This run uses the IHP SG13G2 PDK with a modified .lib file. The gates' delay, capacitance and power values were changed, so the results differ from those of the original IHP SG13G2. The other PDK files (.lef, .gds, wire RC) are unchanged.

### src/rtl/gpio_in_conditioner.sv
// gpio_in_conditioner
//   Per-pin input conditioning for the AHB GPIO port. Raw pad levels are
//   synchronised into HCLK by a 2-flop chain. Each pin is then either passed
//   straight through or debounced against a shared prescaler tick. The result
//   drives GPIO_DIN, along with single-cycle edge pulses and sticky edge flags.
//
// Ports
//   HCLK       in   system clock
//   HRESETn    in   asynchronous active-low reset
//   PAD_IN     in   [SZ]  raw asynchronous pad inputs
//   DB_EN      in   [SZ]  per-pin debounce enable (0 = bypass)
//   PRESCALE   in   [PSW] debounce tick period minus 1, in HCLK cycles
//   EDGE_CLR   in   [SZ]  per-pin level clear for the sticky flags
//   DIN_CLEAN  out  [SZ]  conditioned pin value
//   RISE       out  [SZ]  one-cycle pulse on a 0->1 change of DIN_CLEAN
//   FALL       out  [SZ]  one-cycle pulse on a 1->0 change of DIN_CLEAN
//   RISE_FLAG  out  [SZ]  sticky rising-edge flag
//   FALL_FLAG  out  [SZ]  sticky falling-edge flag

module gpio_in_conditioner #(
    parameter int unsigned SZ     = 8,
    parameter int unsigned DB_CNT = 4,
    parameter int unsigned PSW    = 16
) (
    input  logic           HCLK,
    input  logic           HRESETn,
    input  logic [SZ-1:0]  PAD_IN,
    input  logic [SZ-1:0]  DB_EN,
    input  logic [PSW-1:0] PRESCALE,
    input  logic [SZ-1:0]  EDGE_CLR,
    output logic [SZ-1:0]  DIN_CLEAN,
    output logic [SZ-1:0]  RISE,
    output logic [SZ-1:0]  FALL,
    output logic [SZ-1:0]  RISE_FLAG,
    output logic [SZ-1:0]  FALL_FLAG
);

    localparam int unsigned CW = $clog2(DB_CNT + 1);
    localparam logic [CW-1:0] DbLast = CW'(DB_CNT - 1);

    logic [SZ-1:0]          s1_q, s2_q;
    logic [PSW-1:0]         presc_q, presc_d;
    logic                   tick;
    logic [SZ-1:0][CW-1:0]  dbc_q, dbc_d;
    logic [SZ-1:0]          din_q, din_d;
    logic [SZ-1:0]          clean_d_q;
    logic [SZ-1:0]          rise_flag_q, rise_flag_d;
    logic [SZ-1:0]          fall_flag_q, fall_flag_d;
    logic [SZ-1:0]          rise, fall;

    // '>=' rather than '==' so that lowering PRESCALE below the current count
    // wraps on the next edge instead of running all the way to 2^PSW.
    always_comb begin
        tick    = (presc_q >= PRESCALE);
        presc_d = tick ? '0 : presc_q + PSW'(1);
    end

    always_comb begin
        din_d = din_q;
        dbc_d = dbc_q;
        for (int i = 0; i < int'(SZ); i++) begin
            if (!DB_EN[i]) begin
                din_d[i] = s2_q[i];
                dbc_d[i] = '0;
            end else if (s2_q[i] == din_q[i]) begin
                // Any return to the accepted level restarts the acceptance window.
                dbc_d[i] = '0;
            end else if (tick) begin
                if (dbc_q[i] == DbLast) begin
                    din_d[i] = s2_q[i];
                    dbc_d[i] = '0;
                end else begin
                    dbc_d[i] = dbc_q[i] + CW'(1);
                end
            end
        end
    end

    // Edges decoded purely from registers, so the pulses are glitch-free.
    always_comb begin
        rise        = din_q & ~clean_d_q;
        fall        = ~din_q & clean_d_q;
        // Set wins over a simultaneous clear.
        rise_flag_d = rise | (rise_flag_q & ~EDGE_CLR);
        fall_flag_d = fall | (fall_flag_q & ~EDGE_CLR);
    end

    always_ff @(posedge HCLK or negedge HRESETn) begin
        if (!HRESETn) begin
            s1_q        <= '0;
            s2_q        <= '0;
            presc_q     <= '0;
            dbc_q       <= '0;
            din_q       <= '0;
            clean_d_q   <= '0;
            rise_flag_q <= '0;
            fall_flag_q <= '0;
        end else begin
            s1_q        <= PAD_IN;
            s2_q        <= s1_q;
            presc_q     <= presc_d;
            dbc_q       <= dbc_d;
            din_q       <= din_d;
            clean_d_q   <= din_q;
            rise_flag_q <= rise_flag_d;
            fall_flag_q <= fall_flag_d;
        end
    end

    assign DIN_CLEAN = din_q;
    assign RISE      = rise;
    assign FALL      = fall;
    assign RISE_FLAG = rise_flag_q;
    assign FALL_FLAG = fall_flag_q;

endmodule

### config.mk
export PLATFORM = ihp-sg13g2
export DESIGN_NAME = gpio_in_conditioner
export DESIGN_NICKNAME = d
export VERILOG_FILES = /design/src/rtl/gpio_in_conditioner.sv
export SDC_FILE = /design/constraint.sdc
export NUM_CORES = 1
export LEC_CHECK = 0
export CORE_MARGIN = 22
export CORE_UTILIZATION = 55
export DETAILED_ROUTE_END_ITERATION = 8
export DONT_BUFFER_PORTS = 1
export GPL_TIMING_DRIVEN = 1
export LIB_FILES = /design/modified/sg13g2_stdcell_typ_1p20V_25C.lib
export PLACE_DENSITY = 0.76
export SLEW_MARGIN = 20
export SYNTH_ARGS = -nofsm -noshare
export SYNTH_HDL_FRONTEND = slang
export SYNTH_SLANG_ARGS = --single-unit
### constraint.sdc
create_clock -name HCLK -period 1.85 [get_ports HCLK]
set_input_delay 0.37 -clock HCLK [delete_from_list [all_inputs] [get_ports HCLK]]
set_output_delay 0.37 -clock HCLK [all_outputs]
set_load 0.05 [all_outputs]
### ihp-sg13g2_excerpts/config.mk
# From ihp-sg13g2/config.mk (excerpt)
# A value set with ?= is a default, which the design's own settings replace.
export DONT_USE_CELLS += \
sg13g2_lgcp_1 \
sg13g2_sighold \
sg13g2_slgcp_1 \
sg13g2_dfrbp_2
export IO_PLACER_V ?= Metal2
export IO_PLACER_H ?= Metal3
export CORE_MARGIN ?= 17.5
export PLACE_DENSITY ?= 0.65
export MIN_ROUTING_LAYER    ?= Metal2
export MAX_ROUTING_LAYER    ?= Metal5
### ihp-sg13g2_excerpts/tech.lef
# From ihp-sg13g2/lef/sg13g2_tech.lef (excerpt)
LAYER Metal1
  TYPE ROUTING ;
  DIRECTION HORIZONTAL ;
  PITCH 0.42 ;
  WIDTH 0.16 ;
END Metal1
LAYER Metal2
  TYPE ROUTING ;
  DIRECTION VERTICAL ;
  PITCH 0.48 ;
  WIDTH 0.20 ;
END Metal2
LAYER Metal3
  TYPE ROUTING ;
  DIRECTION HORIZONTAL ;
  PITCH 0.42 ;
  WIDTH 0.20 ;
END Metal3
LAYER Metal4
  TYPE ROUTING ;
  DIRECTION VERTICAL ;
  PITCH 0.48 ;
  WIDTH 0.20 ;
END Metal4
LAYER Metal5
  TYPE ROUTING ;
  DIRECTION HORIZONTAL ;
  PITCH 0.42 ;
  WIDTH 0.20 ;
END Metal5
# From ihp-sg13g2/lef/sg13g2_stdcell.lef (excerpt)
SITE CoreSite
  CLASS CORE ;
  SIZE 0.48 BY 3.78 ;
END CoreSite
### ihp-sg13g2_excerpts/setRC.tcl
# From ihp-sg13g2/setRC.tcl (excerpt)
# kohm/um and pF/um, for estimates until the routed wires are extracted.
set_layer_rc -layer Metal2 -resistance 2.53519E-03 -capacitance 1.69121E-04
set_layer_rc -layer Metal3 -resistance 1.54329E-03 -capacitance 1.82832E-04
set_layer_rc -layer Metal4 -resistance 6.31424E-04 -capacitance 1.66454E-04
set_layer_rc -layer Metal5 -resistance 6.84051E-04 -capacitance 8.57431E-05
set_wire_rc -signal -resistance 2.07259E-03 -capacitance 1.73072E-04
set_wire_rc -clock -resistance 2.48603E-03 -capacitance 1.44812E-04
### ihp-sg13g2_excerpts/modified/cells.lib
/* Modified .lib (not the original IHP SG13G2 values) */
/* An excerpt, not the whole library; the values are the modified ones that the flow read. Cells:
   for some kinds of gate, the type with the most instances after synthesis of run 1. It also covers
   part of the worst setup path after synthesis of run 1. Delay tables are given for some arcs of
   that path, cut to the rows and columns near its slews and loads. Where several tables fit an
   arc's edges, the slowest sets its delay; tables that set no delay on this path are left out. The
   other tables are samples, cut to their first index points. Other cells, attributes and tables are
   omitted. */
/* /design/modified/sg13g2_stdcell_typ_1p20V_25C.lib (modified) */
library (sg13g2_stdcell_typ_1p20V_25C) {
  delay_model : table_lookup;
  capacitive_load_unit (1,pf);
  leakage_power_unit : "1pW";
  time_unit : "1ns";
  voltage_unit : "1V";
  input_threshold_pct_fall : 50;
  input_threshold_pct_rise : 50;
  nom_voltage : 1.2;
  output_threshold_pct_fall : 50;
  output_threshold_pct_rise : 50;
  slew_lower_threshold_pct_fall : 20;
  slew_lower_threshold_pct_rise : 20;
  slew_upper_threshold_pct_fall : 80;
  slew_upper_threshold_pct_rise : 80;
  power_lut_template (POWER_7x7ds1) {
    variable_1 : input_transition_time;
    variable_2 : total_output_net_capacitance;
  }
  lu_table_template (TIMING_DELAY_7x7ds1) {
    variable_1 : input_net_transition;
    variable_2 : total_output_net_capacitance;
  }
  power_lut_template (passive_POWER_7x1ds1) {
    variable_1 : input_transition_time;
  }
  cell (sg13g2_a21oi_1) {
    area : 9.072;
    cell_leakage_power : 58.3833;
    pin (Y) {
      direction : "output";
      function : "!((A1*A2)+B1)";
    }
    pin (A1) {
      direction : "input";
      capacitance : 0.00298378;
    }
    pin (A2) {
      direction : "input";
      capacitance : 0.003019;
    }
    pin (B1) {
      direction : "input";
      capacitance : 0.00284951;
    }
  }
  cell (sg13g2_a221oi_1) {
    area : 14.5152;
    pin (Y) {
      direction : "output";
      function : "!((A1*A2)+(B1*B2)+C1)";
      timing () {
        related_pin : "B2";
        timing_sense : negative_unate;
        timing_type : combinational;
        when : "(A1 * !A2 * B1 * !C1)";
        cell_fall (TIMING_DELAY_7x7ds1) {
          index_1 ("0.0966, 0.174, 0.3294");
          index_2 ("0.001, 0.0234, 0.039");
          values ( \
            "0.0880075, 0.200332, 0.271719", \
            "0.110468, 0.236199, 0.310263", \
            "0.142311, 0.295606, 0.378134" \
          );
        }
      }
    }
    pin (A1) {
      direction : "input";
      capacitance : 0.00293688;
    }
    pin (A2) {
      direction : "input";
      capacitance : 0.00297245;
    }
    pin (B1) {
      direction : "input";
      capacitance : 0.00289528;
    }
    pin (B2) {
      direction : "input";
      capacitance : 0.00299038;
    }
    pin (C1) {
      direction : "input";
      capacitance : 0.00282734;
    }
  }
  cell (sg13g2_and2_1) {
    area : 9.072;
    cell_leakage_power : 114.216;
    pin (X) {
      direction : "output";
      function : "(A*B)";
      timing () {
        related_pin : "A";
        timing_sense : positive_unate;
        timing_type : combinational;
        cell_rise (TIMING_DELAY_7x7ds1) {
          index_1 ("0.0186, 0.0966, 0.174");
          index_2 ("0.001, 0.0234, 0.039");
          values ( \
            "0.0696124, 0.141836, 0.187724", \
            "0.103412, 0.176657, 0.222466", \
            "0.125592, 0.199705, 0.24575" \
          );
        }
      }
      internal_power () {
        related_pin : "B";
        rise_power (POWER_7x7ds1) {
          index_1 ("0.0186, 0.0966");
          index_2 ("0.001, 0.0234, 0.039");
          values ( \
            "0.00937661, 0.00985955, 0.00986237", \
            "0.00908078, 0.0095131, 0.00962869" \
          );
        }
      }
    }
    pin (A) {
      direction : "input";
      capacitance : 0.00264426;
    }
    pin (B) {
      direction : "input";
      capacitance : 0.00263756;
    }
  }
  cell (sg13g2_buf_2) {
    area : 9.072;
    cell_leakage_power : 167.021;
    pin (X) {
      direction : "output";
      function : "A";
    }
    pin (A) {
      direction : "input";
      capacitance : 0.00222637;
    }
  }
  cell (sg13g2_buf_8) {
    area : 23.5872;
    pin (X) {
      direction : "output";
      function : "A";
      timing () {
        related_pin : "A";
        timing_sense : positive_unate;
        timing_type : combinational;
        cell_fall (TIMING_DELAY_7x7ds1) {
          index_1 ("0.0186, 0.0966, 0.174");
          index_2 ("0.001, 0.1872");
          values ( \
            "0.0731273, 0.149157", \
            "0.11623, 0.193663", \
            "0.144927, 0.224871" \
          );
        }
      }
    }
    pin (A) {
      direction : "input";
      capacitance : 0.00728091;
    }
  }
  cell (sg13g2_dfrbpq_1) {
    area : 48.9888;
    cell_leakage_power : 581.988;
    pin (Q) {
      direction : "output";
      function : "IQ";
      timing () {
        related_pin : "CLK";
        timing_sense : non_unate;
        timing_type : rising_edge;
        cell_rise (TIMING_DELAY_7x7ds1) {
          index_1 ("0.0186, 0.0966, 0.174");
          index_2 ("0.001, 0.0234, 0.039");
          values ( \
            "0.165691, 0.234849, 0.280764", \
            "0.205516, 0.275284, 0.321322", \
            "0.232725, 0.302365, 0.348391" \
          );
        }
      }
    }
    pin (CLK) {
      direction : "input";
      capacitance : 0.00213265;
      internal_power () {
        rise_power (passive_POWER_7x1ds1) {
          index_1 ("0.0186, 0.0966");
          values ( \
            "0.013698, 0.013219" \
          );
        }
      }
    }
    pin (D) {
      direction : "input";
      capacitance : 0.00109311;
    }
    pin (RESET_B) {
      direction : "input";
      capacitance : 0.00391673;
    }
    ff (IQ,IQN) {
      clear : "RESET_B'";
      clocked_on : "CLK";
      next_state : "D";
    }
  }
  cell (sg13g2_inv_1) {
    area : 5.4432;
    cell_leakage_power : 43.4722;
    pin (Y) {
      direction : "output";
      function : "!(A)";
      timing () {
        related_pin : "A";
        timing_sense : negative_unate;
        timing_type : combinational;
        cell_rise (TIMING_DELAY_7x7ds1) {
          index_1 ("0.0186, 0.0966");
          index_2 ("0.001, 0.0234, 0.039");
          values ( \
            "0.0222099, 0.0916887, 0.138388", \
            "0.0430201, 0.137569, 0.186129" \
          );
        }
      }
    }
    pin (A) {
      direction : "input";
      capacitance : 0.00298215;
    }
  }
  cell (sg13g2_mux2_1) {
    area : 18.144;
    cell_leakage_power : 150.267;
    pin (X) {
      direction : "output";
      function : "(!S*A0)+(S*A1)";
      timing () {
        related_pin : "S";
        timing_sense : negative_unate;
        timing_type : combinational;
        when : "(A0 * !A1)";
        cell_fall (TIMING_DELAY_7x7ds1) {
          index_1 ("0.0186, 0.0966, 0.174");
          index_2 ("0.001, 0.0234");
          values ( \
            "0.221771, 0.327494", \
            "0.275187, 0.380795", \
            "0.309226, 0.414645" \
          );
        }
      }
    }
    pin (A0) {
      direction : "input";
      capacitance : 0.00233566;
    }
    pin (A1) {
      direction : "input";
      capacitance : 0.00242307;
    }
    pin (S) {
      direction : "input";
      capacitance : 0.00424226;
    }
  }
  cell (sg13g2_nand2b_1) {
    area : 9.072;
    cell_leakage_power : 140.194;
    pin (Y) {
      direction : "output";
      function : "!(!A_N*B)";
      internal_power () {
        related_pin : "B";
        rise_power (POWER_7x7ds1) {
          index_1 ("0.0186, 0.0966");
          index_2 ("0.001, 0.0234, 0.039");
          values ( \
            "0.00307599, 0.00330652, 0.00326708", \
            "0.00285817, 0.00310793, 0.0031443" \
          );
        }
      }
    }
    pin (A_N) {
      direction : "input";
      capacitance : 0.0022646;
    }
    pin (B) {
      direction : "input";
      capacitance : 0.00305562;
    }
  }
  cell (sg13g2_nand4_1) {
    area : 10.8864;
    pin (Y) {
      direction : "output";
      function : "!(A*B*C*D)";
      timing () {
        related_pin : "B";
        timing_sense : negative_unate;
        timing_type : combinational;
        cell_fall (TIMING_DELAY_7x7ds1) {
          index_1 ("0.174, 0.3294, 0.6408");
          index_2 ("0.001, 0.0234");
          values ( \
            "0.131711, 0.355218", \
            "0.162072, 0.418184", \
            "0.204802, 0.52268" \
          );
        }
      }
    }
    pin (A) {
      direction : "input";
      capacitance : 0.00289974;
    }
    pin (B) {
      direction : "input";
      capacitance : 0.00304044;
    }
    pin (C) {
      direction : "input";
      capacitance : 0.00305936;
    }
    pin (D) {
      direction : "input";
      capacitance : 0.00302933;
    }
  }
  cell (sg13g2_nor2_1) {
    area : 7.2576;
    pin (Y) {
      direction : "output";
      function : "!(A+B)";
      timing () {
        related_pin : "B";
        timing_sense : negative_unate;
        timing_type : combinational;
        cell_rise (TIMING_DELAY_7x7ds1) {
          index_1 ("0.0186, 0.0966, 0.174, 0.3294");
          index_2 ("0.001, 0.0234");
          values ( \
            "0.0602543, 0.285403", \
            "0.0991411, 0.34542", \
            "0.120146, 0.401963", \
            "0.148812, 0.501272" \
          );
        }
      }
    }
    pin (A) {
      direction : "input";
      capacitance : 0.00261498;
    }
    pin (B) {
      direction : "input";
      capacitance : 0.00251039;
    }
  }
  cell (sg13g2_nor2b_1) {
    area : 9.072;
    cell_leakage_power : 69.0367;
    pin (Y) {
      direction : "output";
      function : "!(A+!B_N)";
    }
    pin (A) {
      direction : "input";
      capacitance : 0.00251419;
    }
    pin (B_N) {
      direction : "input";
      capacitance : 0.0019487;
    }
  }
  cell (sg13g2_o21ai_1) {
    area : 9.072;
    cell_leakage_power : 65.8528;
    pin (Y) {
      direction : "output";
      function : "!((A1+A2)*B1)";
      timing () {
        related_pin : "A1";
        timing_sense : negative_unate;
        timing_type : combinational;
        cell_rise (TIMING_DELAY_7x7ds1) {
          index_1 ("0.0186, 0.0966, 0.174");
          index_2 ("0.001, 0.0234");
          values ( \
            "0.0915729, 0.306369", \
            "0.130627, 0.350764", \
            "0.156021, 0.388758" \
          );
        }
      }
    }
    pin (A1) {
      direction : "input";
      capacitance : 0.00286582;
    }
    pin (A2) {
      direction : "input";
      capacitance : 0.00283951;
    }
    pin (B1) {
      direction : "input";
      capacitance : 0.00272819;
    }
  }
  cell (sg13g2_or3_1) {
    area : 12.7008;
    cell_leakage_power : 73.1538;
    pin (X) {
      direction : "output";
      function : "(A+B+C)";
      timing () {
        related_pin : "A";
        timing_sense : positive_unate;
        timing_type : combinational;
        cell_rise (TIMING_DELAY_7x7ds1) {
          index_1 ("0.0186, 0.0966, 0.174");
          index_2 ("0.001, 0.0234");
          values ( \
            "0.0839233, 0.171856", \
            "0.137075, 0.22552", \
            "0.173211, 0.263076" \
          );
        }
      }
    }
    pin (A) {
      direction : "input";
      capacitance : 0.00241263;
    }
    pin (B) {
      direction : "input";
      capacitance : 0.0023507;
    }
    pin (C) {
      direction : "input";
      capacitance : 0.00223486;
    }
  }
  cell (sg13g2_xor2_1) {
    area : 14.5152;
    cell_leakage_power : 210.691;
    pin (X) {
      direction : "output";
      function : "(A^B)";
      timing () {
        related_pin : "A";
        timing_sense : positive_unate;
        timing_type : combinational;
        when : "!B";
        cell_fall (TIMING_DELAY_7x7ds1) {
          index_1 ("0.0186, 0.0966");
          index_2 ("0.001, 0.0234, 0.039");
          values ( \
            "0.138498, 0.23572, 0.291674", \
            "0.1842, 0.283024, 0.339256" \
          );
        }
      }
    }
    pin (A) {
      direction : "input";
      capacitance : 0.00557291;
    }
    pin (B) {
      direction : "input";
      capacitance : 0.00498154;
    }
  }
}
# results with the modified .lib
# [The excerpt's cells in the synthesized netlist of run 1]
[synth_cell_usage] cell="dfrbpq_1" count=88 area_um2=4311.0
[synth_cell_usage] cell="nand2b_1" count=39 area_um2=353.8
[synth_cell_usage] cell="and2_1" count=28 area_um2=254.0
[synth_cell_usage] cell="nor2b_1" count=23 area_um2=208.7
[synth_cell_usage] cell="o21ai_1" count=22 area_um2=199.6
[synth_cell_usage] cell="inv_1" count=21 area_um2=114.3
[synth_cell_usage] cell="xor2_1" count=16 area_um2=232.2
[synth_cell_usage] cell="a21oi_1" count=14 area_um2=127.0
[synth_cell_usage] cell="nor2_1" count=14 area_um2=101.6
[synth_cell_usage] cell="mux2_1" count=11 area_um2=199.6
[synth_cell_usage] cell="or3_1" count=6 area_um2=76.2
[synth_cell_usage] cell="nand4_1" count=6 area_um2=65.3
[synth_cell_usage] cell="a221oi_1" count=3 area_um2=43.5
[synth_cell_usage] cell="buf_2" count=3 area_um2=27.2
[synth_cell_usage] cell="buf_8" count=1 area_um2=23.6
[synth_cell_usage] cell="other types (11)" count=69 area_um2=731.1
[synth_cell_usage] cell="all cells" count=364 area_um2=7068.8

# [Worst setup path after synthesis of run 1, arc by arc]
# No wires, ideal clock.
[synth_path_start] path_type="input -> register" port_arrival_ns=0.3700
[synth_arcs] cell="xor2_1" arc="A->X" edges="fall->fall" in_slew_ns=0.0000 fanout=1 output_load_pF=0.0026 arc_delay_ns=0.1346 out_arrival_ns=0.5046
[synth_arcs] cell="nor3_1" arc="A->Y" edges="fall->rise" in_slew_ns=0.0729 fanout=2 output_load_pF=0.0062 arc_delay_ns=0.2395 out_arrival_ns=0.7441
[synth_arcs] cell="nand4_1" arc="B->Y" edges="rise->fall" in_slew_ns=0.2077 fanout=1 output_load_pF=0.0024 arc_delay_ns=0.1532 out_arrival_ns=0.8973
[synth_arcs] cell="nor2_1" arc="B->Y" edges="fall->rise" in_slew_ns=0.1016 fanout=1 output_load_pF=0.0030 arc_delay_ns=0.1233 out_arrival_ns=1.0206
[synth_arcs] cell="a221oi_1" arc="B2->Y" edges="rise->fall" in_slew_ns=0.1020 fanout=1 output_load_pF=0.0030 arc_delay_ns=0.0998 out_arrival_ns=1.1204
[synth_arcs] cell="buf_4" arc="A->X" edges="fall->fall" in_slew_ns=0.0767 fanout=5 output_load_pF=0.0234 arc_delay_ns=0.1230 out_arrival_ns=1.2434
[synth_arcs] cell="buf_8" arc="A->X" edges="fall->fall" in_slew_ns=0.0400 fanout=10 output_load_pF=0.0275 arc_delay_ns=0.0958 out_arrival_ns=1.3392
[synth_arcs] cell="o21ai_1" arc="A1->Y" edges="fall->rise" in_slew_ns=0.0308 fanout=1 output_load_pF=0.0043 arc_delay_ns=0.1293 out_arrival_ns=1.4685
[synth_arcs] cell="mux2_1" arc="S->X" edges="rise->fall" in_slew_ns=0.1157 fanout=1 output_load_pF=0.0011 arc_delay_ns=0.2841 out_arrival_ns=1.7525
[synth_path_end] arrival_time_ns=1.7525 required_ns=1.7103 setup_slack_ns=-0.0422

# results with the modified .lib
==> flow_summary.json, run 1 <==
{
  "ios": 82,
  "ant_nets": 0,
  "routed_wl_um": 11300,
  "cts_tree": "built",
  "critPathLaunchType": "flop",
  "power_mw": 5.20,
  "setup_tns_ns": -0.454,
  "layout.nets": 492,
  "rsz0062_at_grt": "yes",
  "setup_viol": 14,
  "ir_worst_vdd_uv": 5470,
  "first_pass_iters": 4,
  "worstPathRequired_ns": 2.09,
  "syn_to_final_growth_pct": 18.9,
  "synth_top_area_cell": "dfrbpq_1",
  "cp_max_fo": 7,
  "fin_crit_sh_pct": 103,
  "cts_made_buffers": 17,
  "layout_setup_ws_ns": -0.0545,
  "synth_top_area_share_pct": 61.0,
  "grt_max_degree": 89,
  "chipHeight_um": 157,
  "vias": 2679,
  "max_cap_violations": 0,
  "dp.cells": 410,
  "antenna_found_initial": 0,
  "finClkSkew_ns": 0.00330,
  "synth-seq-area-share_pct": 61.0,
  "cts_buffer_depth": 2,
  "hp-class": "primary input to flop",
  "grt_pass1_vias": 2795,
  "yosys_warnings": 1,
  "cts-root-buf": "buf_4",
  "ctsHtreeMaxLevel": 4,
  "outcome": "complete, but fails checks",
  "final_core_util_pct": 67.7,
  "nFillCells": 562,
  "place_congestion": 0.534,
  "syn-mean-instance-area_um2": 19.4,
  "path_class": "flop to flop",
  "cp.arrival_ns": 2.14,
  "post-route-min-period_ns": 1.90,
  "hold_viol": 0,
  "slew_headroom_pct": 86.8,
  "synthFlopType": "dfrbpq_1",
  "std_cell_rows": 29,
  "drv_fanout": 1,
  "syn_nets": 406,
  "failed_checks": "fanout limit, setup timing",
  "clock_latency_ns": 0.37,
  "worstMarginPinSlew_ns": 0.330,
  "syn_inst": 364,
  "tapCellCount": 0,
  "coreArea_um2": 12400,
  "drive_gt1_share_pct": 18.4,
  "layout_commonest_cell": "dfrbpq_1",
  "cts_sinks": 88,
  "layout.cells.non_filler": 456,
  "drt_iter0_markers": 99,
  "postLayoutCellArea_um2": 8400,
  "grt_pass1_wl_um": 17300,
  "post_dp_cell_area_um2": 7380,
  "vias_per_cell": 5.88,
  "final_cell_mix": "dfrbpq_1 (84), nand2b_1 (39), buf_1 (38)",
  "grt_usage_pct": 6.28,
  "hold_slack_ns": 0.0940,
  "avgRoutedWirePerCell_um": 24.7,
  "powerDensity_nw_per_um2": 619,
  "grt-ovfl-total": 0,
  "die_w_um": 157,
  "antenna_cells": 0,
  "leakage_nw": 249,
  "fmax_mhz": 525,
  "io_buffers": 0,
  "synth.distinct_cells": 26,
  "synth_seq_cells": 88,
  "post-place-ws_ns": -0.383,
  "syn_area_um2": 7070,
  "synthTopCellsByArea": "dfrbpq_1 (61%), nand2b_1 (5.0%), and2_1 (3.6%), xor2_1 (3.3%), nor2b_1 (3.0%)",
  "die_area_um2": 24800,
  "post-dp-hpwl_um": 7970,
  "end_kind": "flop",
  "clkTransAtPathRegs_ns": 0.04,
  "drc": 0,
  "initial_utilization_pct": 56.9,
  "report.final.slew_viol_count": 0
}
-- critical path, stage by stage (launching register included) --
cell      delay (ns)
dfrbpq_2        0.20
xor2_1          0.17
nor3_2          0.25
nand4_1         0.16
nor2_1          0.15
a221oi_1        0.15
buf_2           0.16
buf_1           0.09
o21ai_1         0.14
mux2_1          0.30
-- registers in the layout, indices dropped and copies added (netlist names) --
name	count
dbc_q	24
DIN_CLEAN	8
presc_q	16
FALL_FLAG	8
RISE_FLAG	8
clean_d_q	8
s1_q	8
s2_q	8
-- power by group --
group	total, mW	switching, mW	internal [mW]
combinational	0.498	0.215	0.283
sequential	3.63	0.201	3.43
clock	1.07	0.401	0.668
total	5.20	0.817	4.38
-- metal layers --
| layer | global-route usage [%] | vias up | routed length, um |
|---|---|---|---|
| Metal5 | 0 | - | 0 |
| Metal4 | 0.0945 | 0 | 97 |
| Metal3 | 9.99 | 24 | 4910 |
| Metal2 | 15.7 | 1200 | 6240 |
| Metal1 | - | 1455 | - |
-- cell type report --
type	count	area [um^2]	share of cell area [%]
clock buffer	25	464	5.53
sequential	88	4320	51.4
inverter	21	114	1.36
multi-input combinational	248	2680	31.9
timing repair buffer	74	826	9.82
-- synthesized netlist by cell type (8+ instances only) --
master / number
nand3b_1: 8
xnor2_1: 12
mux2_1: 11
a21oi_1: 14
dfrbpq_1: 88
o21ai_1: 22
xor2_1: 16
nand2b_1: 39
nor3_1: 9
nand2_1: 18
nor2b_1: 23
inv_1: 21
and2_1: 28
nand3_1: 9
nor2_1: 14
-- path summary, 6_finish.rpt --
kind,from,to,slack (ns),cells past startpoint
setup / recovery,presc_q[11]$_DFF_PN0_,DIN_CLEAN[4]$_DFFE_PN0P_,-0.05,9
hold / removal,DB_EN[3],dbc_q[11]$_DFFE_PN0P_,0.09,2
setup reg to reg,presc_q[11]$_DFF_PN0_,DIN_CLEAN[4]$_DFFE_PN0P_,-0.05,9
hold reg to reg,s1_q[7]$_DFF_PN0_,s2_q[7]$_DFF_PN0_,0.21,0
max in group asynchronous,HRESETn,RISE_FLAG[6]$_DFF_PN0_,1.69,0
min in group asynchronous,HRESETn,s1_q[0]$_DFF_PN0_,0.11,0
-- cell families after synthesis --
logic type,synth area share (%)
buffers and inverters,2.85
multiplexers,2.82
XOR/XNOR,5.75
AO/OA/AOI/OAI,5.70
AND/OR/NAND/NOR,21.9
flip-flops,61.0
-- what timing repair did --
action                                 in CTS  in global routing
endpoints found under the hold margin       0                  8
setup buffers                               7                  7
resized for setup                          34                 33
hold buffers                                0                  8
setup endpoints to repair                  27                 38
pin swaps                                  23                 12
Power figures use the tool's default switching activity.
==> inputs of run 2 (changes only) <==
--- a/config.mk
+++ b/config.mk
@@ -5,6 +5,8 @@
 export SDC_FILE = /design/constraint.sdc
 export NUM_CORES = 1
 export LEC_CHECK = 0
+export ABC_AREA = 1
+export CORE_ASPECT_RATIO = 1.5
 export CORE_MARGIN = 22
 export CORE_UTILIZATION = 55
 export DETAILED_ROUTE_END_ITERATION = 8
# results with the modified .lib
==> flow_summary.json, run 2 <==
{
  "synth.distinct_cells": 19,
  "tapCellCount": 0,
  "initial_utilization_pct": 55.6,
  "outcome": "complete, but fails checks",
  "worstMarginPinSlew_ns": 0.343,
  "synthFlopType": "dfrbpq_1",
  "vias": 2900,
  "die_area_um2": 25500,
  "powerDensity_nw_per_um2": 702,
  "syn_nets": 507,
  "synth_seq_cells": 88,
  "vias_per_cell": 5.71,
  "antenna_cells": 0,
  "syn_inst": 465,
  "hold_viol": 0,
  "grt-ovfl-total": 0,
  "r2r_cells": 11,
  "hp-start": "PAD_IN[5]",
  "clkTransAtPathRegs_ns": 0.03,
  "ir_worst_vdd_uv": 6030,
  "report.final.slew_viol_count": 0,
  "post-place-ws_ns": 0.0341,
  "internal_power_mw": 4.89,
  "layout_setup_ws_ns": 0.168,
  "post-dp-hpwl_um": 8480,
  "syn-mean-instance-area_um2": 15.6,
  "largest_reg_flops": 24,
  "die_w_um": 138,
  "cts_sinks": 88,
  "cp_max_fo": 3,
  "synth-seq-area-share_pct": 59.3,
  "cts_buffer_depth": 2,
  "layout_commonest_cell": "nand2_1",
  "worstPathRequired_ns": 2.05,
  "ant_nets": 0,
  "fmax_mhz": 595,
  "power_mw": 5.80,
  "synth_top_area_cell": "dfrbpq_1",
  "cts_tree": "built",
  "syn_area_um2": 7270,
  "grt_pass1_wl_um": 18100,
  "clock_latency_ns": 0.32,
  "power_switching_share_pct": 15.7,
  "rsz0062_at_grt": "yes",
  "setup_viol": 0,
  "cts-root-buf": "buf_8",
  "layout.nets": 544,
  "hold_slack_ns": 0.0754,
  "r2r-end": "presc_q[14]$_DFF_PN0_",
  "hp-class": "primary input to flop",
  "ctsHtreeMaxLevel": 4,
  "max_cap_violations": 0,
  "grt_pass1_vias": 2806,
  "chipHeight_um": 185,
  "hold_end": "s1_q[5]$_DFF_PN0_",
  "end_kind": "flop",
  "coreArea_um2": 13100,
  "path_class": "flop to flop",
  "cts-hold-fix-buffers": 0,
  "yosys_warnings": 1,
  "reg2reg_from": "presc_q[2]$_DFF_PN0_",
  "avgRoutedWirePerCell_um": 22.1,
  "critPathLaunchType": "flop",
  "drt_iter0_markers": 201,
  "final_cell_mix": "nand2_1 (119), inv_1 (111), dfrbpq_1 (85)",
  "cp.arrival_ns": 1.88,
  "grt_usage_pct": 6.40,
  "grt_max_degree": 89,
  "slew_headroom_pct": 86.3,
  "pwr-share-clk_pct": 29.9,
  "antenna_found_initial": 0,
  "syn_to_final_growth_pct": 13.6,
  "synth.most_common_cell": "nand2_1",
  "switchingPower_mw": 0.912,
  "synth_top_area_share_pct": 59.3,
  "drive_gt1_share_pct": 8.27,
  "drc": 0,
  "first_pass_iters": 4,
  "cts_made_buffers": 17,
  "synth_common_cells": "nand2_1 (120), inv_1 (112), dfrbpq_1 (88), nand3_1 (36), a21oi_1 (31)",
  "leakage_nw": 286,
  "routed_wl_um": 11200,
  "finClkSkew_ns": 0.00374,
  "reg.largest.list": "dbc_q: 24 flops, presc_q: 16 flops",
  "pwr-share-seq_pct": 62.3,
  "combPwrFrac_pct": 7.8,
  "post-route-min-period_ns": 1.68,
  "r2r_slack_ns": 0.17,
  "std_cell_rows": 37,
  "drv_fanout": 1,
  "min_path_cells": 0,
  "io_buffers": 0,
  "ios": 82,
  "failed_checks": "fanout limit",
  "place_congestion": 0.560,
  "synthTopCellsByArea": "dfrbpq_1 (59%), nand2_1 (12%), inv_1 (8.4%), nand3_1 (4.5%), a21oi_1 (3.9%)",
  "fin_crit_sh_pct": 90.9,
  "top_register": "dbc_q"
}
-- run 2: cell count changes in the layout (fill, tap and decap cells not counted), moves of 22 or more --
| cell | change |
|---|---|
| a21oi_1 | +22 |
| buf_1 | -23 |
| inv_1 | +90 |
| buf_8 | -25 |
| nand2b_1 | -31 |
| nand2_1 | +101 |
| nand3_1 | +27 |
| and2_1 | -27 |
-- run 2: cell families (layout without fill, tap and decap cells) --
kind of cell / Yosys count / in the layout / share of synthesized area (%)
AO/OA/AOI/OAI: 63 / 63 / 8.33
XOR/XNOR: 8 / 8 / 1.60
buffers and inverters: 118 / 161 / 9.20
AND/OR/NAND/NOR: 188 / 188 / 21.6
flip-flops: 88 / 88 / 59.3
-- run 2: routing by layer --
layer | GRT usage [%] | wire length (um) | vias up
Metal4 | 0 | 231 | 0
Metal3 | 8.35 | 4300 | 46
Metal1 | - | - | 1598
Metal2 | 18.7 | 6690 | 1256
Metal5 | 0 | 0 | -
-- run 2: how the worst max path moves through the flow --
| stage | endpoint | slack (ns) | start |
|---|---|---|---|
| 2_1_floorplan | presc_q[14]$_DFF_PN0_ | 0.12 | presc_q[2]$_DFF_PN0_ |
| 3_3_place_gp | presc_q[9]$_DFF_PN0_ | 0.07 | PRESCALE[2] |
| 3_5_place_dp | dbc_q[7]$_DFFE_PN0P_ | 0.03 | PRESCALE[2] |
| 4_1_cts | presc_q[9]$_DFF_PN0_ | 0.11 | presc_q[0]$_DFF_PN0_ |
| 5_1_grt | presc_q[14]$_DFF_PN0_ | -0.009 | presc_q[0]$_DFF_PN0_ |
| 6_report | presc_q[14]$_DFF_PN0_ | 0.17 | presc_q[2]$_DFF_PN0_ |
-- run 2: final cells by class --
class	count	area, um^2
Sequential cell	88	4320
Fill cell	620	4820
Timing Repair Buffer	23	212
Clock buffer	25	822
Inverter	113	619
Multi-Input combinational cell	259	2300
-- run 2: critical path: stages (launching register included) --
cell	delay, ns
dfrbpq_2	0.20
nand3_1	0.12
nor2_2	0.14
nand3_1	0.16
nor2_2	0.13
nand3_1	0.14
nor2_2	0.13
nand3_1	0.17
inv_2	0.07
nand3_1	0.11
a21oi_1	0.10
and2_1	0.09
-- run 2: power by group through the flow --
stage                     clock network, mW  registers [mW]  logic, mW
final                                  1.73            3.62      0.453
after global routing                   1.85            3.63      0.510
after CTS                              1.77            3.61      0.454
after detailed placement                  0            3.64      0.452
after global placement                    0            3.64      0.437
after floorplan                           0            3.63      0.367
-- run 2: repair_timing --
item                                    CTS  global route
endpoints found under the setup margin    0            39
gates resized for setup                   0            12
setup buffers                             0             1
-- run 2: stage by stage --
stage | instances | utilization [%] | cell area, um^2 | setup TNS [ns]
after CTS | 507 | 62.7 | 8210 | 0
after detailed placement | 482 | 56.5 | 7390 | 0
after floorplan | 465 | - | 7270 | 0
final | 508 | 63.1 | 8270 | 0
after global placement | 482 | 56.5 | 7390 | 0
after global routing | 508 | 63.1 | 8270 | -0.00854
==> inputs of run 3 (changes only) <==
--- a/config.mk
+++ b/config.mk
@@ -5,15 +5,14 @@
 export SDC_FILE = /design/constraint.sdc
 export NUM_CORES = 1
 export LEC_CHECK = 0
-export ABC_AREA = 1
 export CORE_ASPECT_RATIO = 1.5
 export CORE_MARGIN = 22
-export CORE_UTILIZATION = 55
+export CORE_UTILIZATION = 61
 export DETAILED_ROUTE_END_ITERATION = 8
 export DONT_BUFFER_PORTS = 1
 export GPL_TIMING_DRIVEN = 1
 export LIB_FILES = /design/modified/sg13g2_stdcell_typ_1p20V_25C.lib
-export PLACE_DENSITY = 0.76
+export PLACE_DENSITY = 0.91
 export SLEW_MARGIN = 20
 export SYNTH_ARGS = -nofsm -noshare
 export SYNTH_HDL_FRONTEND = slang
==> constraint.sdc (replaced) <==
create_clock -name HCLK -period 1.58 [get_ports HCLK]
set_input_delay 0.316 -clock HCLK [delete_from_list [all_inputs] [get_ports HCLK]]
set_output_delay 0.316 -clock HCLK [all_outputs]
set_load 0.05 [all_outputs]
# results with the modified .lib
==> flow_summary.json, run 3 (synthesis gave the netlist of run 1 again) <==
{
  "route.metal4.wl_um": 336,
  "cts_sinks": 88,
  "critPathLaunchType": "flop",
  "tapCellCount": 0,
  "first_pass_iters": 4,
  "cts_tree": "built",
  "fin_crit_sh_pct": 128,
  "post-place-ws_ns": -0.498,
  "layout_commonest_cell": "dfrbpq_1",
  "initial_utilization_pct": 63.0,
  "place_congestion": 0.541,
  "layout.nets": 520,
  "max_cap_violations": 0,
  "hp-start": "DB_EN[0]",
  "failed_checks": "fanout limit, setup timing",
  "worstMarginPinSlew_ns": 0.304,
  "post_dp_cell_area_um2": 7580,
  "clkTransAtPathRegs_ns": 0.04,
  "drt-metal2-wl_um": 8120,
  "worstPathRequired_ns": 1.81,
  "setup_viol": 47,
  "startpoint": "presc_q[15]$_DFF_PN0_",
  "ir_worst_vdd_uv": 4570,
  "finClkSkew_ns": 0.00521,
  "die_w_um": 132,
  "drt_iter0_markers": 157,
  "postLayoutCellArea_um2": 8610,
  "grt_usage_pct": 7.41,
  "coreArea_um2": 11200,
  "cts_made_buffers": 17,
  "std_cell_rows": 34,
  "clock_latency_ns": 0.37,
  "dr.max_layer_used": "Metal4",
  "powerDensity_nw_per_um2": 718,
  "fmax_mhz": 493,
  "grt_max_degree": 89,
  "cp_max_fo": 5,
  "post-route-min-period_ns": 2.03,
  "drv_fanout": 1,
  "rsz0062_at_grt": "yes",
  "vias_per_cell": 5.89,
  "cts-root-buf": "buf_4",
  "grt_pass1_vias": 2759,
  "drive_gt1_share_pct": 16.7,
  "avgRoutedWirePerCell_um": 26.5,
  "ant_nets": 0,
  "routed_wl_um": 12800,
  "report.final.slew_viol_count": 0,
  "grt-ovfl-total": 0,
  "post-dp-hpwl_um": 8840,
  "hp-class": "primary input to flop",
  "ios": 82,
  "layout_setup_ws_ns": -0.448,
  "syn_to_final_growth_pct": 21.9,
  "chipHeight_um": 176,
  "end_kind": "flop",
  "die_area_um2": 23200,
  "io_buffers": 0,
  "drc": 0,
  "leakage_nw": 193,
  "cts_buffer_depth": 2,
  "reg.largest.list": "dbc_q: 24 flops, presc_q: 16 flops",
  "ctsHtreeMaxLevel": 4,
  "hold_slack_ns": 0.0510,
  "vias": 2851,
  "grt_pass1_wl_um": 18800,
  "path_class": "flop to flop",
  "antenna_found_initial": 0,
  "final_cell_mix": "dfrbpq_1 (85), buf_1 (66), nand2b_1 (39)",
  "slew_headroom_pct": 87.9,
  "reg2reg_from": "presc_q[15]$_DFF_PN0_",
  "cp.arrival_ns": 2.26,
  "outcome": "complete, but fails checks",
  "largest_reg_flops": 24,
  "antenna_cells": 0,
  "wl_metal3_um": 4380,
  "top_register": "dbc_q",
  "hold_viol": 0
}
[run 3: changes by cell type in the layout (fill, tap and decap cells not counted), sizes merged, moves of 12 or more]
cell and delta:
xnor2 +12, nor2 +13, buf +71, a21oi -17, and2 +27, nand2b +31, nand2 -102, inv -92
nand3 -27, nor2b +23
[run 3: path summary, 6_finish.rpt]
check                                      endpoint  slack, ns  cells after the start
min reg2reg                       s2_q[1]$_DFF_PN0_       0.21                      0
min                            dbc_q[2]$_DFFE_PN0P_       0.05                      2
max                        DIN_CLEAN[1]$_DFFE_PN0P_      -0.45                     10
min in group asynchronous         s1_q[2]$_DFF_PN0_       0.06                      0
max reg2reg                DIN_CLEAN[1]$_DFFE_PN0P_      -0.45                     10
max in group asynchronous    FALL_FLAG[3]$_DFF_PN0_       1.48                      0
[run 3: report_power, final]
part | internal, mW | switching (mW)
logic | 0.393 | 0.341
clock network | 0.781 | 0.459
registers | 4.02 | 0.189
total | 5.19 | 0.989
[run 3: timing repair]
item | CTS | global route
hold endpoints to repair | 8 | 0
pin swaps | 8 | 25
hold buffers | 8 | 0
endpoints found under the setup margin | 47 | 48
setup buffers | 12 | 8
gates resized for setup | 27 | 23
[run 3: worst max-delay path, stage by stage (launching register included)]
cell and delay, ns:
dfrbpq_2 0.20, xor2_1 0.19, nor3_2 0.21, nand4_1 0.19, nor2_1 0.15, a221oi_1 0.10, buf_2 0.13, buf_8 0.11
buf_8 0.09, o21ai_1 0.20, mux2_1 0.33
[run 3: cell type report]
class                           instances  area, um^2
Timing Repair Buffer                  102        1050
Sequential cell                        88        4320
Inverter                               21         114
Fill cell                             430        2610
Clock buffer                           25         464
Multi-Input combinational cell        248        2670
[run 3: through the flow]
step | util (%) | std cells | power [mW] | setup TNS, ns
after floorplan | - | 364 | 4.69 | -3.49
after global placement | 67.5 | 433 | 4.80 | -12.99
after detailed placement | 67.5 | 433 | 4.84 | -15.49
after CTS | 74.8 | 477 | 6.15 | -7.25
after global routing | 76.7 | 484 | 6.36 | -16.02
final | 76.7 | 484 | 6.18 | -11.83
[run 3: layer usage]
metal / vias up / global-route usage [%]
Metal1: 1514 / -
Metal2: 1267 / 21.7
Metal3: 70 / 9.34
Metal4: 0 / 0.181
Metal5: - / 0
